[config.mk]
export PLATFORM = asap7
export DESIGN_NAME = hazard_detect
export DESIGN_NICKNAME = d
export VERILOG_FILES = /design/src/rtl/hazard_detect.sv
export SDC_FILE = /design/constraint.sdc
export NUM_CORES = 1
export LEC_CHECK = 0
export BUFFER_PORTS_ARGS = -buffer_cell BUFx2_ASAP7_75t_R
export CAP_MARGIN = 20
export CORE_UTILIZATION = 25
export CORNER = BC
export CTS_CLUSTER_SIZE = 25
export DETAILED_ROUTE_END_ITERATION = 16
export PLACE_DENSITY_LB_ADDON = 0.08
export SETUP_SLACK_MARGIN = 10.0
export SLEW_MARGIN = 20
export SYNTH_ARGS = -nofsm -noshare
export SYNTH_HDL_FRONTEND = slang
export SYNTH_SLANG_ARGS = --single-unit
export TNS_END_PERCENT = 100
[constraint.sdc]
# times in ps, capacitances in fF
create_clock -name clk -period 220 [get_ports clk]
set_input_delay 44 -clock clk [delete_from_list [all_inputs] [get_ports clk]]
set_output_delay 44 -clock clk [all_outputs]
set_load 0.5 [all_outputs]
[src/rtl/hazard_detect.sv]
// Execute-stage forwarding producer: 2-slot destination scoreboard, registered
// rs1/rs2 forwarding codes, store-after-load flag and a single-cycle load-use stall.
module hazard_detect #(
    parameter int REG_ADDR_W = 5,
    parameter int CNT_W      = 32
) (
    input  logic                  clk,
    input  logic                  rstn,
    input  logic                  id_valid,
    input  logic [REG_ADDR_W-1:0] id_rs1,
    input  logic [REG_ADDR_W-1:0] id_rs2,
    input  logic                  id_uses_rs1,
    input  logic                  id_uses_rs2,
    input  logic [REG_ADDR_W-1:0] id_rd,
    input  logic                  id_regwrite,
    input  logic                  id_is_load,
    input  logic                  id_is_store,
    input  logic                  flush,
    output logic [1:0]            rs1_hazard,
    output logic [1:0]            rs2_hazard,
    output logic                  store_load_hazard,
    output logic                  stall,
    output logic [CNT_W-1:0]      stall_cnt
);

    typedef struct packed {
        logic                  valid;
        logic [REG_ADDR_W-1:0] rd;
        logic                  regwrite;
        logic                  is_load;
    } slot_t;

    typedef enum logic {RUN, STALL} state_t;

    slot_t  ex_slot, wb_slot;
    state_t state, next_state;

    logic       ex_m1, ex_m2, wb_m1, wb_m2;
    logic [1:0] rs1_code, rs2_code;
    logic       load_use, store_load, advance;

    // x0 and unread sources never match, so a nop or x0 write cannot forward
    always_comb begin
        ex_m1 = ex_slot.valid & ex_slot.regwrite & (ex_slot.rd == id_rs1) &
                (id_rs1 != '0) & id_uses_rs1;
        ex_m2 = ex_slot.valid & ex_slot.regwrite & (ex_slot.rd == id_rs2) &
                (id_rs2 != '0) & id_uses_rs2;
        wb_m1 = wb_slot.valid & wb_slot.regwrite & (wb_slot.rd == id_rs1) &
                (id_rs1 != '0) & id_uses_rs1;
        wb_m2 = wb_slot.valid & wb_slot.regwrite & (wb_slot.rd == id_rs2) &
                (id_rs2 != '0) & id_uses_rs2;

        rs1_code = ex_m1 ? 2'b01 : (wb_m1 ? 2'b10 : 2'b00);
        rs2_code = ex_m2 ? 2'b01 : (wb_m2 ? 2'b10 : 2'b00);

        load_use   = ex_slot.is_load & (ex_m1 | (ex_m2 & ~id_is_store));
        store_load = id_is_store & ex_slot.is_load & ex_m2;
    end

    always_comb begin
        next_state = RUN;
        stall      = 1'b0;
        unique case (state)
            RUN: begin
                stall = id_valid & load_use & ~flush;
                if (stall)
                    next_state = STALL;
            end
            STALL: next_state = RUN;
            default: next_state = RUN;
        endcase
        advance = id_valid & ~stall & ~flush;
    end

    always_ff @(posedge clk or negedge rstn) begin
        if (!rstn)
            state <= RUN;
        else
            state <= next_state;
    end

    // A store whose data comes from the load in EX takes it from the load
    // path directly, so its rs2 code is suppressed in favour of the flag.
    always_ff @(posedge clk or negedge rstn) begin
        if (!rstn) begin
            ex_slot           <= '0;
            wb_slot           <= '0;
            rs1_hazard        <= '0;
            rs2_hazard        <= '0;
            store_load_hazard <= 1'b0;
            stall_cnt         <= '0;
        end else begin
            wb_slot   <= ex_slot;
            stall_cnt <= stall_cnt + {{(CNT_W-1){1'b0}}, stall};
            if (advance) begin
                ex_slot           <= '{valid: 1'b1, rd: id_rd, regwrite: id_regwrite,
                                       is_load: id_is_load};
                rs1_hazard        <= rs1_code;
                rs2_hazard        <= store_load ? 2'b00 : rs2_code;
                store_load_hazard <= store_load;
            end else begin
                ex_slot           <= '0;
                rs1_hazard        <= '0;
                rs2_hazard        <= '0;
                store_load_hazard <= 1'b0;
            end
        end
    end

endmodule

==> metrics, run 1 <==
status complete, but fails checks; failing checks negative setup slack; # Max-Cap Violations 0; number of global-route vias before repair 2996; Post-Syn Instances 276; initial DRC count 63; Crit path required time 176 ps; share of cells above drive strength 1 39.6%; Routability Congestion 0.544; Arr. time, crit path 206 ps; Hold Path Class in2reg; crit path time final 250 ps; CTS Sinks 53; Post-synth top flop DFFASRHQNx1; clk buf depth 2; largest net degree at the start of global routing 39; antenna-violating nets left 0; final non-filler cell total 533; largest family of logic cells by synthesized area simple AND/OR/NAND/NOR gates; post-synthesis simple-gate area fraction 23.7%; cell taking the most area after synthesis DFFASRHQNx1; WL M2 411 um; TritonRoute pass-1 iters 3; H-tree levels 2; Least-Margin Pin Slew 83.6 ps; n_diodes 0; Worst-path clk slew 22 ps; Starting Density 25.4%; source of the critical timing path ex_slot[6]$_DFF_PN0_; Synth Register Bits 53; Pwr Density 9330 mW/mm^2; Setup violations, final 3; Yosys top cell area share 46.9%; grt ovf 0; Reg2Reg Capture Point stall_cnt[12]$_DFF_PN0_; Final Cycle Share 114%; Critical Path End Type output pin; Nets 460; DR WL M3 479 um; XOR/XNOR share of the synthesized area 19.2%; critical path class reg2out; CTS tree built; via count 3014; Die H 15.1 um; row cnt 48; Leak 37.1 nW; total clock buffers created by CTS 5; RSZ-0062 raised after global routing true; Mapped Avg Cell Area 0.155 sq um; Residual DRC 0; first-pass GRT wire length 1550 um; Die ar. 228 sq um; Critical Path End stall; fillcell total 856; Slowest cell on crit path DFFASRHQNx1; Netlist cell types 28; WL final 978 um; Slew headroom 73.9%; commonest non-fill, non-tap cell in the layout BUFx2; r2r setup slk -7 ps; final setup skew 3.32 ps; Reg-to-Reg Start ex_slot[2]$_DFF_PN0_; yosys warns 1; Final Hold Fails 0; core box area 169 sq um; Seq/Total Area, Yosys 46.9%; CTS root buf BUFx4; routed vias/inst 5.65; M4 WL 60 um; # IOs 62; worst skew pair latency 46 ps; hold slack final 7.12 ps; R2R depth 6; Adder-Cell Fraction of Synth Area 0%; Max IR drop VDD 0.00312 V; cell chain of the critical path XOR2x1 -> AND4x2 -> BUFx3 -> AO32x1 -> BUFx3; cell count after placement 516; most frequent cells in the layout 62 x BUFx2, 56 x INVx1, 53 x DFFASRHQNx1, 53 x TIEHIx1, 40 x BUFx3; PnR worst setup slack -29.7 ps; Max Clk Rate 4000 MHz; asr flop ratio synth 100%; IO buf count 61; gr usage total 5.48%; worst stage delay on the critical path 57 ps; Crit Path Max Fanout 4; detailed placer's ending HPWL 745 um; Fin Setup TNS -36.6 ps; area of the mapped netlist 42.8 sq um; Setup crit start kind flip-flop; max-slew violations 0; Synth area leaders DFFASRHQNx1 47%, XNOR2x1 6.5%, INVx1 5.7%, AND4x1 5.0%, XNOR2x2 4.9%; compound-cell area share of the yosys netlist 2.28%; DR WL/cell 1.83 um; Most common cell on crit path BUFx3; area grow syn2layout 36.8%; chip width 15.1 um
cell families (layout without fill, tap and decap cells):
kind of cell | after synthesis | after routing
and+or+nand+nor | 101 | 102
buffers and inverters | 64 | 172
DFF | 53 | 53
xor gates and xnor gates | 49 | 49
AOI/OAI and AO/OA | 8 | 8
other | 1 | 53
cell usage after synthesis (all sizes together) (5+ instances only):
| cell type | count |
|---|---|
| XOR2 | 20 |
| OR5 | 5 |
| OR4 | 9 |
| NOR2 | 18 |
| INV | 56 |
| AND3 | 10 |
| XNOR2 | 29 |
| DFFASRHQN | 53 |
| AND4 | 23 |
| AND5 | 14 |
| BUF | 8 |
| AND2 | 14 |
where the power goes:
group	internal [W]	total (W)	switching, W
sequential	0.000271	0.000276	0.00000458
combinational	0.0000329	0.0000684	0.0000355
clock	0.0000836	0.000203	0.000119
how the worst min path moves through the flow:
stage	slack [ps]	start	cells past startpoint	endpoint
finish	7	id_rd[1]	2	ex_slot[3]$_DFF_PN0_
global route	4	id_regwrite	2	ex_slot[1]$_DFF_PN0_
CTS	0.5	rstn	1	stall_cnt[6]$_DFF_PN0_
detailed placement	37	ex_slot[7]$_DFF_PN0_	1	wb_slot[7]$_DFF_PN0_
global placement	35	ex_slot[7]$_DFF_PN0_	1	wb_slot[7]$_DFF_PN0_
floorplan	27	rstn	0	ex_slot[0]$_DFF_PN0_
sequential cells by signal, indices dropped and copies added (netlist names):
name               cells
stall_cnt             32
store_load_hazard      1
rs1_hazard             2
wb_slot                7
ex_slot                8
state                  1
rs2_hazard             2
per-layer routing:
metal | global-route usage, % | share of wire [%]
M2 | 12.1 | 42
M3 | 11.0 | 49
M4 | 2.16 | 6.1
M5 | 1.52 | 2.8
M6 | 0 | 0
M7 | 0 | 0
through the flow:
stage                     cell area [sq um]  worst slack (ps)  utilization [%]  total power [W]
after CTS                              58.2             -33.1             34.5         0.000556
after detailed placement               55.0             -5.05             32.6         0.000352
final                                  58.6             -29.7             34.8         0.000547
after global routing                   58.6             -37.0             34.8         0.000569
after floorplan                        45.1              8.21                -         0.000322
after global placement                 55.0             -3.10             32.6         0.000352
area by class of cell:
type / count / area, sq um / share of cell area (%)
Clock inverter: 1 / 0.0729 / 0.124
Tie cell: 53 / 2.32 / 3.96
Inverter: 56 / 2.45 / 4.18
Sequential cell: 53 / 20.1 / 34.3
Tap cell: 96 / 2.80 / 4.78
Multi-Input combinational cell: 159 / 21.2 / 36.1
Timing Repair Buffer: 108 / 8.97 / 15.3
Clock buffer: 7 / 0.758 / 1.29
critical path, delay by kind of cell (launching register included):
family	cells	cell delay, ps
DFF	1	57
and+or+nand+nor	1	30
buffers and inverters	2	30
AOI/OAI and AO/OA	1	21
xor gates and xnor gates	1	20
what timing repair did:
item,4_1_cts,5_1_grt
cloned,3,0
pin swaps,25,16
setup buffers,2,4
endpoints found under the setup margin,26,34
hold buffers,0,1
gates resized for setup,21,2
hold endpoints to repair,0,1
(Power assumes the default switching activity.)
==> inputs of run 2 (changes only) <==
--- a/config.mk
+++ b/config.mk
@@ -6,8 +6,7 @@
 export NUM_CORES = 1
 export LEC_CHECK = 0
 export BUFFER_PORTS_ARGS = -buffer_cell BUFx2_ASAP7_75t_R
-export CAP_MARGIN = 20
-export CORE_UTILIZATION = 25
+export CORE_UTILIZATION = 56
 export CORNER = BC
 export CTS_CLUSTER_SIZE = 25
 export DETAILED_ROUTE_END_ITERATION = 16
==> constraint.sdc (replaced) <==
# times in ps, capacitances in fF
create_clock -name clk -period 270 [get_ports clk]
set_input_delay 54 -clock clk [delete_from_list [all_inputs] [get_ports clk]]
set_output_delay 54 -clock clk [all_outputs]
set_load 0.5 [all_outputs]
==> run 2 against run 1 <==
The flow now finishes without violations. Worst setup slack better by 44 ps. First-iteration DRC count down 33%. Global-route usage up 2.5 points. Sequential share of layout area up 4.9 points. Via count down 6.8%. Power down 25%. Combinational power down 28%. Critical path depth unchanged. Cell area down 13%. Die area down 49%.
==> metrics, run 2 (synthesis results as in run 1) <==
CTS Sinks 53 (unchanged); post-route cell area 51.2 sq um (-13%); row cnt 32 (-33%); Fin Setup TNS 0 ps (+36.6 ps); Worst-path clk slew 32 ps (+11 ps); Crit Path Max Fanout 4 (unchanged); # IOs 62 (unchanged); Leak 31.0 nW (-16%); Net Sw Frac 28.5% (-0.65 points); Max Clk Rate 3920 MHz; Post-DP Area 50.6 sq um (-8.0%); Clock power frac 33.2% (-3.9 points); detailed placer's ending HPWL 564 um (-24%); post-layout util 68.2% (+33 points); final setup skew 5.05 ps (+1.73 ps); switching pwr 0.000117 W (-27%); Starting Density 57.0% (+32 points); Seq pwr share 54.8% (+4.4 points); gr usage total 8.02% (+2.5 points); Int Power 0.000294 W (-24%); n_diodes 0 (unchanged); Setup crit start kind flip-flop; crit path time final 255 ps; core box area 75.1 sq um (-55%); total clock buffers created by CTS 5 (unchanged); Max IR drop VDD 0.00277 V (-11%); total power draw 0.000411 W (-25%); Top Registers stall_cnt (32), ex_slot (8), wb_slot (7); Crit path required time 216 ps (+40 ps); number of global-route vias before repair 2648 (-12%); Arr. time, crit path 201 ps (-4 ps); chip width 10.7 um (-29%); setup bufs post-CTS 0 (-2); RSZ-0062 raised after global routing false; CTS Hold Bufs 0 (unchanged); area grow syn2layout 19.6%; Hold Path Class in2reg; routed vias/inst 6.21 (+9.9%); initial DRC count 42 (-33%); max reg flops 32 (unchanged); largest net degree at the start of global routing 54 (+38%); CTS root buf BUFx2; Final Cycle Share 94.6%; combinational share of power 12.0% (-0.5 points); worst skew pair latency 42 ps (-3 ps); Critical Path End Type output pin; # Max-Cap Violations 0 (unchanged); Nets 413 (-10%); Residual DRC 0 (unchanged); DR WL/cell 1.63 um (-11%); Slew headroom 45.9% (-28 points); IO buf count 61 (unchanged); grt ovf 0 (unchanged); Largest Register stall_cnt; Pwr Density 8020 mW/mm^2 (-14%); commonest non-fill, non-tap cell in the layout BUFx2; Setup violations, final 0 (-3); H-tree levels 2 (unchanged); critical path class reg2out; Final Hold Fails 0 (unchanged); status finished, final reports clean; max-slew violations 0 (unchanged); clk buf depth 2 (unchanged); Die H 10.7 um (-29%); antenna-violating nets left 0 (unchanged); fillcell total 437 (-49%); TritonRoute pass-1 iters 3 (unchanged); share of cells above drive strength 1 29.6% (-9.9 points); Post-CTS Resized 0 (-100%); CTS tree built; Least-Margin Pin Slew 173 ps (+89.4 ps); Routability Congestion 0.565 (+3.8%); via count 2809 (-6.8%); first-pass GRT wire length 1180 um (-24%); most frequent cells in the layout 66 x BUFx2, 56 x INVx1, 53 x DFFASRHQNx1, 53 x TIEHIx1, 21 x AND4x1; WL final 736 um (-25%); Die ar. 115 sq um (-49%)
## run 2: cell count changes in the layout (fill, tap and decap cells not counted), sizes merged
cell / previous run / this run
INV: 57 / 56
BUF: 115 / 68
NOR2: 19 / 18
## run 2: stage by stage
stage          hold slack, ps  worst slack (ps)  std cells
2_1_floorplan            34.4              56.9        328
5_1_grt                  16.2              10.1        452
4_1_cts                  18.7              15.2        452
6_report                 18.5              14.6        452
3_3_place_gp             34.5              25.0        446
3_5_place_dp             35.5              21.0        446
## run 2: worst paths after layout
check                           cells past startpoint                     endpoint  slack [ps]                  from
worst max-delay path                                5                        stall          15  ex_slot[0]$_DFF_PN0_
worst min-delay path                                2  store_load_hazard$_DFF_PN0_          18           id_is_store
worst max register to register                      5      stall_cnt[21]$_DFF_PN0_          32  ex_slot[5]$_DFF_PN0_
worst min register to register                      1         wb_slot[7]$_DFF_PN0_          32  ex_slot[7]$_DFF_PN0_
max in group asynchronous                           1         ex_slot[7]$_DFF_PN0_         190                  rstn
min in group asynchronous                           1      stall_cnt[31]$_DFF_PN0_          40                  rstn
## run 2: layer usage
metal | up-vias | wire length, um | track usage (%)
M7 | - | 0 | 0
M6 | 0 | 0 | 0
M5 | 0 | 35 | 3.06
M4 | 41 | 77 | 2.98
M3 | 179 | 358 | 15.9
M2 | 1543 | 265 | 17.6
M1 | 1046 | - | -
## run 2: power groups by stage
stage	sequential, W	combinational [W]	clock, W
after floorplan	0.000231	0.0000310	0
after global placement	0.000232	0.0000481	0
after detailed placement	0.000232	0.0000486	0
after CTS	0.000225	0.0000487	0.000138
after global routing	0.000225	0.0000514	0.000145
final	0.000225	0.0000491	0.000137
## run 2: final cells by class
type                            count  area, sq um  area share [%]
Clock buffer                        6        0.598            1.17
Inverter                           56         2.45            4.78
Multi-Input combinational cell    158         19.4            37.8
Sequential cell                    53         20.1            39.2
Tap cell                           64         1.87            3.64
Tie cell                           53         2.32            4.52
Timing Repair Buffer               62         4.53            8.85
## run 2: worst max-delay path, stage by stage (launching register included)
cell         delay [ps]
DFFASRHQNx1          47
INVx1                13
AND4x1               30
AND5x1               32
AO32x1               22
BUFx2                15
==> inputs of run 3 (changes only) <==
--- a/config.mk
+++ b/config.mk
@@ -6,6 +6,7 @@
 export NUM_CORES = 1
 export LEC_CHECK = 0
 export BUFFER_PORTS_ARGS = -buffer_cell BUFx2_ASAP7_75t_R
+export CORE_ASPECT_RATIO = 0.6
 export CORE_UTILIZATION = 56
 export CORNER = BC
 export CTS_CLUSTER_SIZE = 25
==> run 3 against run 2 <==
Power is 12% higher. Sequential power hardly changed. Non-clock buffer count is 1 higher. Die area is 1.0% higher. Hold slack better by 0.44 ps. Global-route usage is 0.37 points higher. Worst setup slack better by 0.063 ps. Flip-flop and latch count stayed put. Via count is 4.5% higher. First-iteration DRC count is 150% higher. Cell area is 0.11% higher. Critical path depth stayed put. Critical endpoint unchanged.
==> metrics, run 3 (synthesis results as in run 1) <==
max reg flops 32 (unchanged); Leak 31.6 nW (+1.7%); Max Clk Rate 3920 MHz (about the same); fillcell total 398 (-8.9%); DR WL M3 332 um (-7.3%); Setup violations, final 0 (unchanged); min-delay src id_rd[4]; r2r setup slk 28 ps (-4 ps); WHS Endpoint ex_slot[6]$_DFF_PN0_; CTS Sinks 53 (unchanged); # IOs 62 (unchanged); Pwr Density 8990 mW/mm^2 (+12%); gr usage total 8.39% (+0.37 points); n_diodes 0 (unchanged); detailed placer's ending HPWL 618 um (+9.6%); hold-critical path depth 2 (unchanged); Least-Margin Pin Slew 190 ps (+17.1 ps); Final Hold Fails 0 (unchanged); Critical Path End Type output pin; DR WL/cell 1.80 um (+11%); Reg-to-Reg Start ex_slot[5]$_DFF_PN0_; Arr. time, crit path 201 ps (about the same); chip width 13.3 um (+24%); final setup skew 3.17 ps (-1.87 ps); RSZ-0062 raised after global routing false; crit path time final 255 ps (-0.0630 ps); WL final 791 um (+7.5%); final non-filler cell total 439 (-2.9%); worst skew pair latency 44 ps (+2 ps); largest net degree at the start of global routing 54 (unchanged); Residual DRC 0 (unchanged); # Max-Cap Violations 0 (unchanged); first-pass GRT wire length 1270 um (+6.8%); IO buf count 61 (unchanged); Crit Path Max Fanout 3 (-1); CTS tree built; Final Cycle Share 94.6% (about the same); commonest non-fill, non-tap cell in the layout BUFx2; Top Registers stall_cnt (32), ex_slot (8), wb_slot (7); row cnt 24 (-25%); Hold Path Class in2reg; M4 WL 112 um (+45%); CTS root buf BUFx4; grt ovf 0 (unchanged); via count 2936 (+4.5%); Die ar. 117 sq um (+1.0%); post-layout util 70.5% (+2.3 points); Nets 414 (+0.24%); antenna-violating nets left 0 (unchanged); Setup crit start kind flip-flop; Slew headroom 40.6% (-5.4 points); TritonRoute pass-1 iters 3 (unchanged); Max IR drop VDD 0.00452 V (+63%); core box area 72.8 sq um (-3.1%); cell count after placement 430 (-3.6%); status finished, final reports clean; Reg2Reg Capture Point stall_cnt[26]$_DFF_PN0_; Worst-path clk slew 22 ps (-10 ps); hold slack final 18.9 ps (+0.440 ps); WL M2 313 um (+18%); number of global-route vias before repair 2638 (-0.38%); Starting Density 58.9% (+1.8 points); R2R depth 5 (unchanged); Fin Setup TNS 0 ps (unchanged); routed vias/inst 6.69 (+7.6%); FF/Latch Area 20.1 sq um (unchanged); max-slew violations 0 (unchanged); most frequent cells in the layout 61 x BUFx2, 56 x INVx1, 53 x DFFASRHQNx1, 53 x TIEHIx1, 20 x AND4x1; multi-input gate area in the final layout 19.4 sq um (about the same); share of cells above drive strength 1 30.4% (+0.80 points); post-route cell area 51.3 sq um (+0.11%); critical path class reg2out; clk buf depth 2 (unchanged); Die H 8.78 um (-18%); area grow syn2layout 19.7%; total clock buffers created by CTS 5 (unchanged); CTS Hold Bufs 0 (unchanged); H-tree levels 2 (unchanged); initial DRC count 104 (+150%); Post-DP Area 50.2 sq um (-0.92%); Largest Register stall_cnt; Routability Congestion 0.608 (+7.7%); Crit path required time 216 ps (about the same)
run 3: repair_timing:
item | CTS | global route
setup endpoints to repair | 0 | 1
resized for setup | 0 | 1
setup buffers | 0 | 1
endpoints found under the hold margin | 0 | 0
run 3: how the worst max path moves through the flow:
stage,from,to,slack [ps],cells past startpoint
floorplan,ex_slot[5]$_DFF_PN0_,stall_cnt[20]$_DFF_PN0_,57,6
global placement,id_rs1[4],stall_cnt[12]$_DFF_PN0_,23,6
detailed placement,id_rs2[4],stall_cnt[12]$_DFF_PN0_,21,6
CTS,ex_slot[0]$_DFF_PN0_,stall,12,5
global route,ex_slot[0]$_DFF_PN0_,stall,11,5
finish,ex_slot[0]$_DFF_PN0_,stall,15,5
run 3: through the flow:
stage	power [W]	worst slack (ps)
floorplan	0.000262	56.9
global placement	0.000280	23.1
detailed placement	0.000281	21.4
CTS	0.000462	12.0
global route	0.000473	10.8
finish	0.000461	14.7
run 3: area by class of cell:
cell class	count	share of cell area [%]
flip-flops and latches	53	39.2
multi-input cells	158	37.8
repair buffers	63	9.01
inverters	56	4.78
tie cells	53	4.52
well taps	48	2.73
clock buffers	7	1.79
clock inverters	1	0.199
run 3: layer usage:
metal  global-route usage (%)  part of all wire (%)
M6                          0                     0
M2                       21.7                    40
M5                       2.47                   3.9
M7                          0                     0
M4                       3.81                    14
M3                       13.8                    42
run 3: power by group:
part | internal (W) | switching [W] | total, W | leakage (nW)
clock | 0.0000895 | 0.0000970 | 0.000187 | 0.843
sequential | 0.000221 | 0.00000377 | 0.000225 | 6.26
combinational | 0.0000219 | 0.0000276 | 0.0000495 | 24.5
total | 0.000333 | 0.000128 | 0.000461 | 31.6
run 3: critical path: stages (launching register included):
cell         delay (ps)
DFFASRHQNx1          46
INVx1                14
AND4x2               30
AND5x1               30
AO32x1               22
BUFx2                15
